===== config.mk =====
export PLATFORM = asap7
export DESIGN_NAME = turn_timer
export DESIGN_NICKNAME = d
export VERILOG_FILES = /design/src/rtl/turn_timer.sv
export SDC_FILE = /design/constraint.sdc
export NUM_CORES = 1
export LEC_CHECK = 0
export BUFFER_PORTS_ARGS = -buffer_cell BUFx2_ASAP7_75t_R
export CAP_MARGIN = 20
export CORE_MARGIN = 1.5
export CORE_UTILIZATION = 56
export CORNER = WC
export DETAILED_ROUTE_END_ITERATION = 10
export GPL_ROUTABILITY_DRIVEN = 1
export HOLD_SLACK_MARGIN = 5.0
export PLACE_DENSITY = 0.81
export SKIP_LAST_GASP = 1
export SYNTH_ARGS = -nofsm -noshare
export SYNTH_HDL_FRONTEND = slang
export SYNTH_SLANG_ARGS = --single-unit

===== constraint.sdc =====
# times in ps, capacitances in fF
create_clock -name clk -period 850 [get_ports clk]
set_clock_uncertainty 15 [all_clocks]
set_input_delay 170 -clock clk [delete_from_list [all_inputs] [get_ports clk]]
set_output_delay 170 -clock clk [all_outputs]
set_load 3 [all_outputs]

===== src/rtl/turn_timer.sv =====
// turn_timer: per-turn countdown for the game controller.
// Counts down on tick while the game FSM is in PLAY. Works either as a
// per-move clock (reload on every turn change) or as a per-player time bank.
// Reports remaining time, a low-time warning and a one-cycle timeout pulse.
module turn_timer #(
  parameter int CNT_W       = 4,
  parameter int NUM_PLAYERS = 2,
  parameter int TURN_W      = $clog2(NUM_PLAYERS),
  parameter int BANK_MODE   = 0,
  parameter int WARN_TH     = 3
) (
  input  logic              clk,
  input  logic              rst_n,
  input  logic              tick,
  input  logic [2:0]        state,
  input  logic [TURN_W-1:0] turn,
  input  logic [CNT_W-1:0]  init_time,
  input  logic              pause,
  output logic [CNT_W-1:0]  count,
  output logic              running,
  output logic              warn,
  output logic              timeout,
  output logic [TURN_W-1:0] timeout_player
);

  localparam logic [2:0]  PLAY   = 3'b001;
  localparam logic [1:0]  S_IDLE = 2'd0;
  localparam logic [1:0]  S_RUN  = 2'd1;
  localparam logic [1:0]  S_EXP  = 2'd2;
  localparam logic [31:0] WTH    = 32'(WARN_TH);
  localparam logic [31:0] NP     = 32'(NUM_PLAYERS);

  logic [1:0]                        fsm, fsm_nxt;
  logic [NUM_PLAYERS-1:0][CNT_W-1:0] bank, bank_nxt;
  logic [CNT_W-1:0]                  cnt_nxt, sel_cnt;
  logic [TURN_W-1:0]                 turn_q, tp_nxt;
  logic                              to_nxt;
  logic                              play, turn_chg, turn_ok;

  assign play     = (state == PLAY);
  assign turn_chg = (turn != turn_q);
  // Out-of-range turn indices freeze every counter.
  assign turn_ok  = (32'(turn) < NP);
  // Value the active counter takes on a turn change; bank[turn] is only
  // consumed when turn_ok is set.
  assign sel_cnt  = (BANK_MODE != 0) ? bank[turn] : init_time;

  // Next-state decode: IDLE / RUN / EXPIRED with abort > turn change > tick.
  always_comb begin
    fsm_nxt  = fsm;
    cnt_nxt  = count;
    bank_nxt = bank;
    to_nxt   = 1'b0;
    tp_nxt   = timeout_player;
    case (fsm)
      S_IDLE: begin
        cnt_nxt = init_time;
        for (int i = 0; i < NUM_PLAYERS; i++) bank_nxt[i] = init_time;
        if (play) fsm_nxt = S_RUN;
      end
      S_RUN: begin
        if (!play) begin
          fsm_nxt = S_IDLE;
          cnt_nxt = init_time;
          for (int i = 0; i < NUM_PLAYERS; i++) bank_nxt[i] = init_time;
        end else if (turn_chg) begin
          if (turn_ok) cnt_nxt = sel_cnt;
        end else if (tick && !pause && turn_ok) begin
          // count mirrors bank[turn] here, so it is the active counter.
          if (count <= CNT_W'(1)) begin
            cnt_nxt        = '0;
            bank_nxt[turn] = '0;
            to_nxt         = 1'b1;
            tp_nxt         = turn;
            fsm_nxt        = S_EXP;
          end else begin
            cnt_nxt        = count - CNT_W'(1);
            bank_nxt[turn] = count - CNT_W'(1);
          end
        end
      end
      S_EXP: begin
        if (!play) begin
          fsm_nxt = S_IDLE;
          cnt_nxt = init_time;
          for (int i = 0; i < NUM_PLAYERS; i++) bank_nxt[i] = init_time;
        end else if (turn_chg) begin
          fsm_nxt = S_RUN;
          if (turn_ok) cnt_nxt = sel_cnt;
        end
      end
      default: fsm_nxt = S_IDLE;
    endcase
  end

  // State and output registers; running/warn are decoded from next state so
  // they line up with the registered count.
  always_ff @(posedge clk or negedge rst_n) begin
    if (!rst_n) begin
      fsm            <= S_IDLE;
      count          <= '0;
      bank           <= '0;
      turn_q         <= '0;
      timeout        <= 1'b0;
      timeout_player <= '0;
      running        <= 1'b0;
      warn           <= 1'b0;
    end else begin
      fsm            <= fsm_nxt;
      count          <= cnt_nxt;
      bank           <= bank_nxt;
      turn_q         <= turn;
      timeout        <= to_nxt;
      timeout_player <= tp_nxt;
      running        <= (fsm_nxt == S_RUN) && !pause;
      warn           <= (fsm_nxt == S_RUN) && (32'(cnt_nxt) <= WTH);
    end
  end

endmodule

==> results of run 1 <==
## routing by layer
metal	track usage [%]	share of wire, %
M4	0.568	4.5
M6	0	0
M2	9.70	34
M7	0	0
M3	10.4	50
M5	3.71	10
## worst min-delay path, cell delays in order, from the launching register on
cell and delay (ps):
DFFASRHQNx1 81, INVx1 16, OA21x2 36
## flip-flops by register name, indices dropped and copies added, names as in the netlist
| name | cells |
|---|---|
| count | 4 |
| fsm | 2 |
| running | 1 |
| timeout | 1 |
| timeout_player | 1 |
| turn_q | 1 |
| warn | 1 |
## through the flow
step	util (%)	instances	power, mW
finish	74.3	132	0.0212
global route	74.3	132	0.0218
CTS	74.3	132	0.0212
detailed placement	72.6	128	0.0139
global placement	72.6	128	0.0139
floorplan	-	83	0.0126
## how the worst max path moves through the flow
stage          startpoint                 end  slack (ps)  depth (start not counted)
2_1_floorplan        turn      warn$_DFF_PN0_         370                          7
3_3_place_gp         turn  count[1]$_DFF_PN0_         331                          6
3_5_place_dp         turn  count[1]$_DFF_PN0_         324                          6
4_1_cts              turn  count[1]$_DFF_PN0_         391                          6
5_1_grt              turn  count[1]$_DFF_PN0_         383                          6
6_report             turn  count[1]$_DFF_PN0_         387                          6
## synthesized netlist by cell type (2+ instances only)
cell type	n	area (µm²)
BUFx6f	2	0.292
AND2x2	4	0.350
AND3x1	2	0.175
AND5x1	2	0.233
DFFASRHQNx1	11	4.17
AND4x1	2	0.204
AO221x1	3	0.437
INVx1	17	0.744
NAND2x1	5	0.437
NOR2x1	2	0.175
AO21x1	3	0.262
## area by class of cell
type | count | area [µm²]
clock buffer | 4 | 0.292
fill | 95 | 4.39
inverter | 17 | 0.744
multi-input combinational | 40 | 4.72
sequential | 11 | 4.17
tap | 30 | 0.875
tie | 11 | 0.481
timing repair buffer | 19 | 1.39
## layout by cell type (no fill, tap or decap), drive strengths merged
master	synthesis	layout
BUF	4	23
INV	17	17
DFFASRHQN	11	11
TIEHI	1	11
NAND2	5	5
AND2	4	4
AO21	3	3
AO221	3	3
NOR2	2	2
AND4	2	2
AND5	2	2
AND3	2	2
XNOR2	2	2
OR4	2	2
XOR2	1	1
AOI22	1	1
OR2	1	1
OA222	1	1
NOR3	1	1
AO22	1	1
OA211	1	1
OR5	1	1
MAJ	1	1
AOI221	1	1
NAND3	1	1
AOI211	1	1
OA21	1	1
## kinds of logic after synthesis
family,after synthesis
AOI/OAI and AO/OA,13
and+or+nand+nor,23
adders and majority gates,1
buffers and inverters,21
other,1
xor gates and xnor gates,3
DFF,11
## report_power, final
part	switching [mW]	internal (mW)	total (mW)
sequential	0.000571	0.00844	0.00904
clock	0.00374	0.00370	0.00745
combinational	0.00256	0.00210	0.00474
total	0.00687	0.0142	0.0212
==> impl_results.md, run 1 <==
- Tmin final: 463 ps
- Initial DRC count: 34
- Root Buffer: BUFx2
- Hold_ws: 91.2 ps
- PortBufs: 19
- Area fraction in compound gates after synthesis: 17.4%
- Clock sink count: 11
- Setup_tns: 0 ps
- Worst skew pair latency: 57 ps
- Worst path cell trace: BUFx2, XNOR2x1, OR4x1, OR4x2, AOI221x1, AO221x1
- R2r setup slk: 412 ps
- WP buf/inv: 1
- Drt drc: 0
- Placeable Area: 17.1 µm²
- Adder-cell area share of the yosys netlist: 1.29%
- RSZ-0062 raised after global routing: no
- HPWL Detailed: 171 µm
- # resized after CTS: 0
- Pwr Density: 1680 nW/µm²
- Worst Hold Class: flop to flop
- # IOs: 20
- Total grt overflow: 0
- M2 Wirelength: 69 µm
- WL M4: 9 µm
- DP Area: 12.4 µm²
- Worst path required time: 864 ps
- Hold Path End: timeout_player$_DFFE_PN0P_
- Placer Congestion: 0.529
- Routed M3 length: 100 µm
- Delay-heaviest family, CP: simple AND/OR/NAND/NOR gates
- Top FF cell, synth: DFFASRHQNx1
- Synthesis Warnings: 1
- Final setup fails: 0
- Leak pwr: 111 nW
- H-tree depth: 1
- Synth cell types: 31
- ANT nets after route: 0
- Hold path depth: 2
- Die width: 7.26 µm
- Synth Cell Area: 10.2 µm²
- Reg clk slew, reported paths: 31 ps
- Largest family of logic cells by synthesized area: simple AND/OR/NAND/NOR gates
- Post-Syn Instances: 73
- CTS Buf Count: 3
- Initial core utilization: 59.6%
- Fin. max-slew vios: 0
- Worst slew margin: 58.2%
- Die area: 52.7 µm²
- HP Start: timeout_player$_DFFE_PN0P_
- Synthesized area per cell: 0.139 µm²
- Slowest cell on crit path: OR4x1
- Via density: 5.70
- FF+latch count, synth: 11
- Pre-CTS setup slack: 324 ps
- DIE HEIGHT: 7.26 µm
- Slew @ Worst Pin: 134 ps
- WL/cell: 1.52 µm
- Crit-path max cell delay: 95 ps
- Hold-fix buffer count after cts: 0
- Critical Path Source Type: input pin
- Pin count of the biggest net entering global routing: 12
- Worst R2R End: count[1]$_DFF_PN0_
- Nets: 115
- WL final: 201 µm
- First-pass GRT wire length: 327 µm
- Critical path arrival: 477 ps
- Crit Reg-Reg Startpoint: turn_q$_DFF_PN0_
- Maximum fanout along the worst path: 6
- TritonCTS clock tree: built
- Post-synthesis simple-gate area fraction: 23.0%
- Hold Vio Cnt, Final: 0
- Fin crit share: 54.4%
- Share of cells above drive strength 1: 36.3%
- Critical setup path kind: input pin to flop
- Crit. End Element: flop
- Final worst setup slack: 387 ps
- Worst VDD drop: 0.000972 V
- Asr flop ratio synth: 100%
- Postcts setup bufs: 0
- Design area: 12.7 µm²
- Part of the Yosys area used for sequential elements: 41.0%
- Fmax: 2160 MHz
- Area grow syn2layout: 24.7%
- # diodes: 0
- Clock tree buffer depth: 2
- Post-synthesis xor/xnor area fraction: 4.88%
- R2r worst-path depth: 5
- Number of global-route vias before repair: 764
- Tot GR Track Use: 5.01%
- First drt pass iteration count: 2
- Core Rows: 15
- Outcome: finished, final reports clean
- Total number of vias: 753
- Max-Cap Viols: 0
Note: power is estimated with default switching activity, not from simulation.
==> inputs of run 2 (changes only) <==
--- a/config.mk
+++ b/config.mk
@@ -5,15 +5,16 @@
 export SDC_FILE = /design/constraint.sdc
 export NUM_CORES = 1
 export LEC_CHECK = 0
+export ABC_AREA = 1
 export BUFFER_PORTS_ARGS = -buffer_cell BUFx2_ASAP7_75t_R
 export CAP_MARGIN = 20
 export CORE_MARGIN = 1.5
-export CORE_UTILIZATION = 56
+export CORE_UTILIZATION = 49
 export CORNER = WC
 export DETAILED_ROUTE_END_ITERATION = 10
 export GPL_ROUTABILITY_DRIVEN = 1
 export HOLD_SLACK_MARGIN = 5.0
-export PLACE_DENSITY = 0.81
+export PLACE_DENSITY = 0.73
 export SKIP_LAST_GASP = 1
 export SYNTH_ARGS = -nofsm -noshare
 export SYNTH_HDL_FRONTEND = slang
==> constraint.sdc (replaced) <==
# times in ps, capacitances in fF
create_clock -name clk -period 390 [get_ports clk]
set_clock_uncertainty 15 [all_clocks]
set_input_delay 78 -clock clk [delete_from_list [all_inputs] [get_ports clk]]
set_output_delay 78 -clock clk [all_outputs]
set_load 3 [all_outputs]
==> impl_results.md, run 2 <==
- Outcome: finished, final reports clean
- Area grow syn2layout: 24.4%
- Synth cell types: 25
- Hold Vio Cnt, Final: 0
- Hold-fix buffer count after cts: 1
- Clock tree buffer depth: 2
- Asr flop ratio synth: 100%
- Tmin final: 361 ps
- GR Util M2: 8.25%
- Synthesized area per cell: 0.139 µm²
- Worst Hold Class: input pin to flop
- Die area: 64.8 µm²
- Worst VDD drop: 0.00131 V
- Top flop regs: count x4, fsm x2
- Drt drc: 0
- Core Rows: 18
- Die width: 8.05 µm
- H-tree depth: 1
- Max-Cap Viols: 0
- Postcts setup bufs: 0
- Most used cell, CP: AOI21x1
- Total grt overflow: 0
- Comb pwr share: 27.5%
- Fin crit share: 92.5%
- Leak pwr: 154 nW
- Final worst setup slack: 29.2 ps
- Final setup fails: 0
- Placeable Area: 24.4 µm²
- CTS Buf Count: 3
- Commonest non-fill, non-tap cell in the layout: BUFx2
- Power share of the clock group: 32.5%
- Fmax: 2770 MHz
- Clock sink count: 11
- Worst path required time: 406 ps
- Placer Congestion: 0.480
- TritonCTS clock tree: built
- Seq pwr share: 39.9%
- Sw Pwr: 18.2 µW
- FF+latch count, synth: 11
- Crit-path max cell delay: 134 ps
- Worst slew margin: 66.8%
- Post-Syn Instances: 90
- Total number of vias: 787
- Nets: 137
- First-pass GRT wire length: 345 µm
- Sw Ratio: 35.6%
- Top cell type by total area after synthesis: DFFASRHQNx1
- Critical path arrival: 376 ps
- Share of cells above drive strength 1: 45.2%
- Via density: 4.92
- Fin. max-slew vios: 0
- Setup_tns: 0 ps
- Pwr Density: 3290 nW/µm²
- Critical Path Source Type: flop
- First drt pass iteration count: 2
- GRT M3 Usage: 7.83%
- Commonest non-fill, non-tap cells in the layout: 25 x BUFx2, 12 x INVx1, 11 x DFFASRHQNx1, 11 x TIEHIx1, 9 x NAND2x1
- Count leader, synth: INVx1
- Number of global-route vias before repair: 792
- Slowest cell on crit path: DFFASRHQNx1
- RSZ-0062 raised after global routing: no
- Synthesis Warnings: 1
- Critical setup path kind: flop to flop
- Worst path cell trace: AND2x2, INVx1, AOI21x1, AOI21x1, NAND2x2, NOR2x2
- Top FF cell, synth: DFFASRHQNx1
- # resized after CTS: 0
- PortBufs: 19
- DIE HEIGHT: 8.05 µm
- Initial core utilization: 51.3%
- Commonest cells post-synth: 12 x INVx1, 11 x DFFASRHQNx1, 9 x NAND2x1
- Grt M4 use: 1.55%
- Part of the Yosys area used for sequential elements: 33.3%
- Worst skew pair latency: 59 ps
- Top cell type's share of synthesized area: 33.3%
- Initial DRC count: 7
- Slew @ Worst Pin: 106 ps
- Crit. End Element: flop
- Pint: 32.8 µW
- WL final: 195 µm
- ANT nets after route: 0
- Maximum fanout along the worst path: 5
- Reg clk slew, reported paths: 32 ps
- Busiest grt layer: M2
- Tot GR Track Use: 4.10%
- WL/cell: 1.22 µm
- Synth Cell Area: 12.5 µm²
- Largest Register: count
- # IOs: 20
- Area contributors post-synth: DFFASRHQNx1 33%, AOI21x1 7.5%, NOR2x2 7.0%
- HPWL Detailed: 175 µm
- Max FFs per register: 4
- Root Buffer: BUFx2
- # diodes: 0
- Fillers: 136
- Pre-CTS setup slack: 33.8 ps
- Pin count of the biggest net entering global routing: 12
## run 2: cell families after synthesis
group / share of synthesized area, %
AOI/OAI and AO/OA: 12.5
xor gates and xnor gates: 5.24
other: 0.350
and+or+nand+nor: 36.8
DFF: 33.3
buffers and inverters: 11.8
## run 2: critical path: cells and delay by family (launching register included)
family	cells	cell delay [ps]
AO/OA/AOI/OAI	2	63
flip-flops	1	134
AND/OR/NAND/NOR	3	90
buffers and inverters	1	30
## run 2: cell type report
class / instances / area [µm²] / share of cell area [%]
well taps: 36 / 1.05 / 6.75
clock buffers: 4 / 0.292 / 1.87
inverters: 22 / 1.21 / 7.78
flip-flops and latches: 11 / 4.17 / 26.8
tie cells: 11 / 0.481 / 3.09
repair buffers: 21 / 1.53 / 9.84
multi-input cells: 55 / 6.82 / 43.9
## run 2: worst paths after layout
path	startpoint	depth (start not counted)	end	slack, ps
setup reg to reg	fsm[0]$_DFF_PN0_	6	warn$_DFF_PN0_	29
min in group asynchronous	rst_n	2	timeout$_DFF_PN0_	24
hold / removal	turn	1	turn_q$_DFF_PN0_	12
hold reg to reg	timeout_player$_DFFE_PN0P_	2	timeout_player$_DFFE_PN0P_	100
max in group asynchronous	rst_n	2	count[0]$_DFF_PN0_	310
setup / recovery	fsm[0]$_DFF_PN0_	6	warn$_DFF_PN0_	29
## run 2: stage by stage
step	hold slack, ps	instances	power [mW]	util [%]	cell area, µm²
6_report	11.6	160	0.0512	63.7	15.6
4_1_cts	10.6	160	0.0516	63.7	15.6
2_1_floorplan	34.8	100	0.0307	-	12.9
3_3_place_gp	73.4	155	0.0348	62.2	15.2
3_5_place_dp	73.8	155	0.0349	62.2	15.2
5_1_grt	7.13	160	0.0534	63.7	15.6
## run 2: power groups by stage
stage	clock (mW)	combinational [mW]	sequential (mW)
floorplan	0	0.00990	0.0208
global placement	0	0.0139	0.0209
detailed placement	0	0.0140	0.0209
CTS	0.0170	0.0142	0.0204
global route	0.0180	0.0149	0.0205
finish	0.0166	0.0141	0.0204
## run 2: routing by layer
layer  wire, µm  vias to the layer above
M3           95                       39
M2           71                      416
M6            0                        0
M4           15                       12
M5           12                        0
M7            0                        -
M1            -                      320
==> inputs of run 3 (changes only) <==
--- a/config.mk
+++ b/config.mk
@@ -7,8 +7,8 @@
 export LEC_CHECK = 0
 export ABC_AREA = 1
 export BUFFER_PORTS_ARGS = -buffer_cell BUFx2_ASAP7_75t_R
-export CAP_MARGIN = 20
-export CORE_MARGIN = 1.5
+export CAP_MARGIN = 10
+export CORE_ASPECT_RATIO = 0.9
 export CORE_UTILIZATION = 49
 export CORNER = WC
 export DETAILED_ROUTE_END_ITERATION = 10
==> impl_results.md, run 3 (synthesis results as in run 2) <==
- Die area: 49.8 µm²
- HPWL Detailed: 166 µm
- Slowest cell on crit path: DFFASRHQNx1
- # diodes: 0
- Area grow syn2layout: 23.9%
- Hold Vio Cnt, Final: 0
- Clock sink count: 11
- Pin count of the biggest net entering global routing: 12
- Cells after DPL: 153
- DP Area: 15.1 µm²
- Tmin final: 360 ps
- Drt drc: 0
- Total number of vias: 796
- Most used cell, CP: AOI21x1
- Fmax: 2780 MHz
- DIE HEIGHT: 6.79 µm
- Root Buffer: BUFx2
- Fin crit share: 92.2%
- Placeable Area: 24.3 µm²
- Crit-path max cell delay: 136 ps
- Outcome: finished, final reports clean
- Final core area utilization: 63.8%
- Top flop regs: count x4, fsm x2
- Delay-heaviest family, CP: flip-flops
- Number of global-route vias before repair: 772
- H-tree depth: 1
- Leak pwr: 154 nW
- Final setup fails: 0
- Critical Path Source Type: flop
- Postcts setup bufs: 0
- Initial core utilization: 51.5%
- Max-Cap Viols: 0
- Crit. End Element: flop
- Maximum fanout along the worst path: 5
- Hold_ws: 11.0 ps
- Design area: 15.5 µm²
- First-pass GRT wire length: 330 µm
- Total grt overflow: 0
- Pwr Density: 3340 nW/µm²
- RSZ-0062 raised after global routing: no
- WL/cell: 1.20 µm
- First drt pass iteration count: 2
- Fin. max-slew vios: 0
- Critical path arrival: 377 ps
- Worst skew pair latency: 59 ps
- Core Rows: 17
- WL final: 189 µm
- Worst VDD drop: 0.00210 V
- Non-filler cells, final: 158
- Via density: 5.04
- Commonest non-fill, non-tap cell in the layout: BUFx2
- Slew @ Worst Pin: 110 ps
- # IOs: 20
- Commonest non-fill, non-tap cells in the layout: 25 x BUFx2, 12 x INVx1, 11 x DFFASRHQNx1, 11 x TIEHIx1, 9 x NAND2x1
- Worst Hold Class: input pin to flop
- Largest Register: count
- Tot GR Track Use: 5.45%
- Clock tree buffer depth: 2
- Worst path required time: 408 ps
- Worst slew margin: 65.6%
- Hold-fix buffer count after cts: 1
- Initial DRC count: 4
- PortBufs: 19
- Max FFs per register: 4
- Placer Congestion: 0.471
- Reg clk slew, reported paths: 34 ps
- Setup_tns: 0 ps
- TritonCTS clock tree: built
- Worst path cell trace: AND2x2, INVx1, AOI21x1, AOI21x1, NAND2x2, NOR2x2
- Critical setup path kind: flop to flop
- Fillers: 135
- Die width: 7.33 µm
- WP buf/inv: 1
- # resized after CTS: 0
- Nets: 137
- ANT nets after route: 0
- CTS Buf Count: 3
- Share of cells above drive strength 1: 45.2%
run 3: layout make-up:
type                    instances  area, µm²  share of cell area [%]
inverters                      22       1.21                    7.81
multi-input cells              55       6.82                    44.0
well taps                      34      0.991                    6.40
tie cells                      11      0.481                    3.10
flip-flops and latches         11       4.17                    26.9
repair buffers                 21       1.53                    9.88
clock buffers                   4      0.292                    1.88
run 3: worst paths after layout:
check,startpoint,endpoint,cells after the start,slack (ps)
worst max register to register,fsm[0]$_DFF_PN0_,warn$_DFF_PN0_,6,30
max in group asynchronous,rst_n,turn_q$_DFF_PN0_,2,308
min in group asynchronous,rst_n,count[0]$_DFF_PN0_,2,24
worst max-delay path,fsm[0]$_DFF_PN0_,warn$_DFF_PN0_,6,30
worst min register to register,timeout_player$_DFFE_PN0P_,timeout_player$_DFFE_PN0P_,2,100
worst min-delay path,turn,turn_q$_DFF_PN0_,1,11
run 3: routing by layer:
layer	vias up	GRT usage [%]	wire length, µm
M1	320	-	-
M2	421	11.9	69
M3	47	10.4	87
M4	8	1.99	23
M5	0	2.44	8
M6	0	0	0
M7	-	0	0
run 3: per-stage QoR:
stage,total power [mW],setup slack [ps]
floorplan,0.0307,47.5
global placement,0.0348,31.9
detailed placement,0.0349,31.1
CTS,0.0518,27.9
global route,0.0533,18.1
finish,0.0518,30.5
run 3: power by group:
group	internal, mW	total [mW]	switching (mW)
Sequential	0.0192	0.0204	0.00118
Clock	0.00808	0.0173	0.00922
Combinational	0.00545	0.0140	0.00847
Total	0.0328	0.0518	0.0189
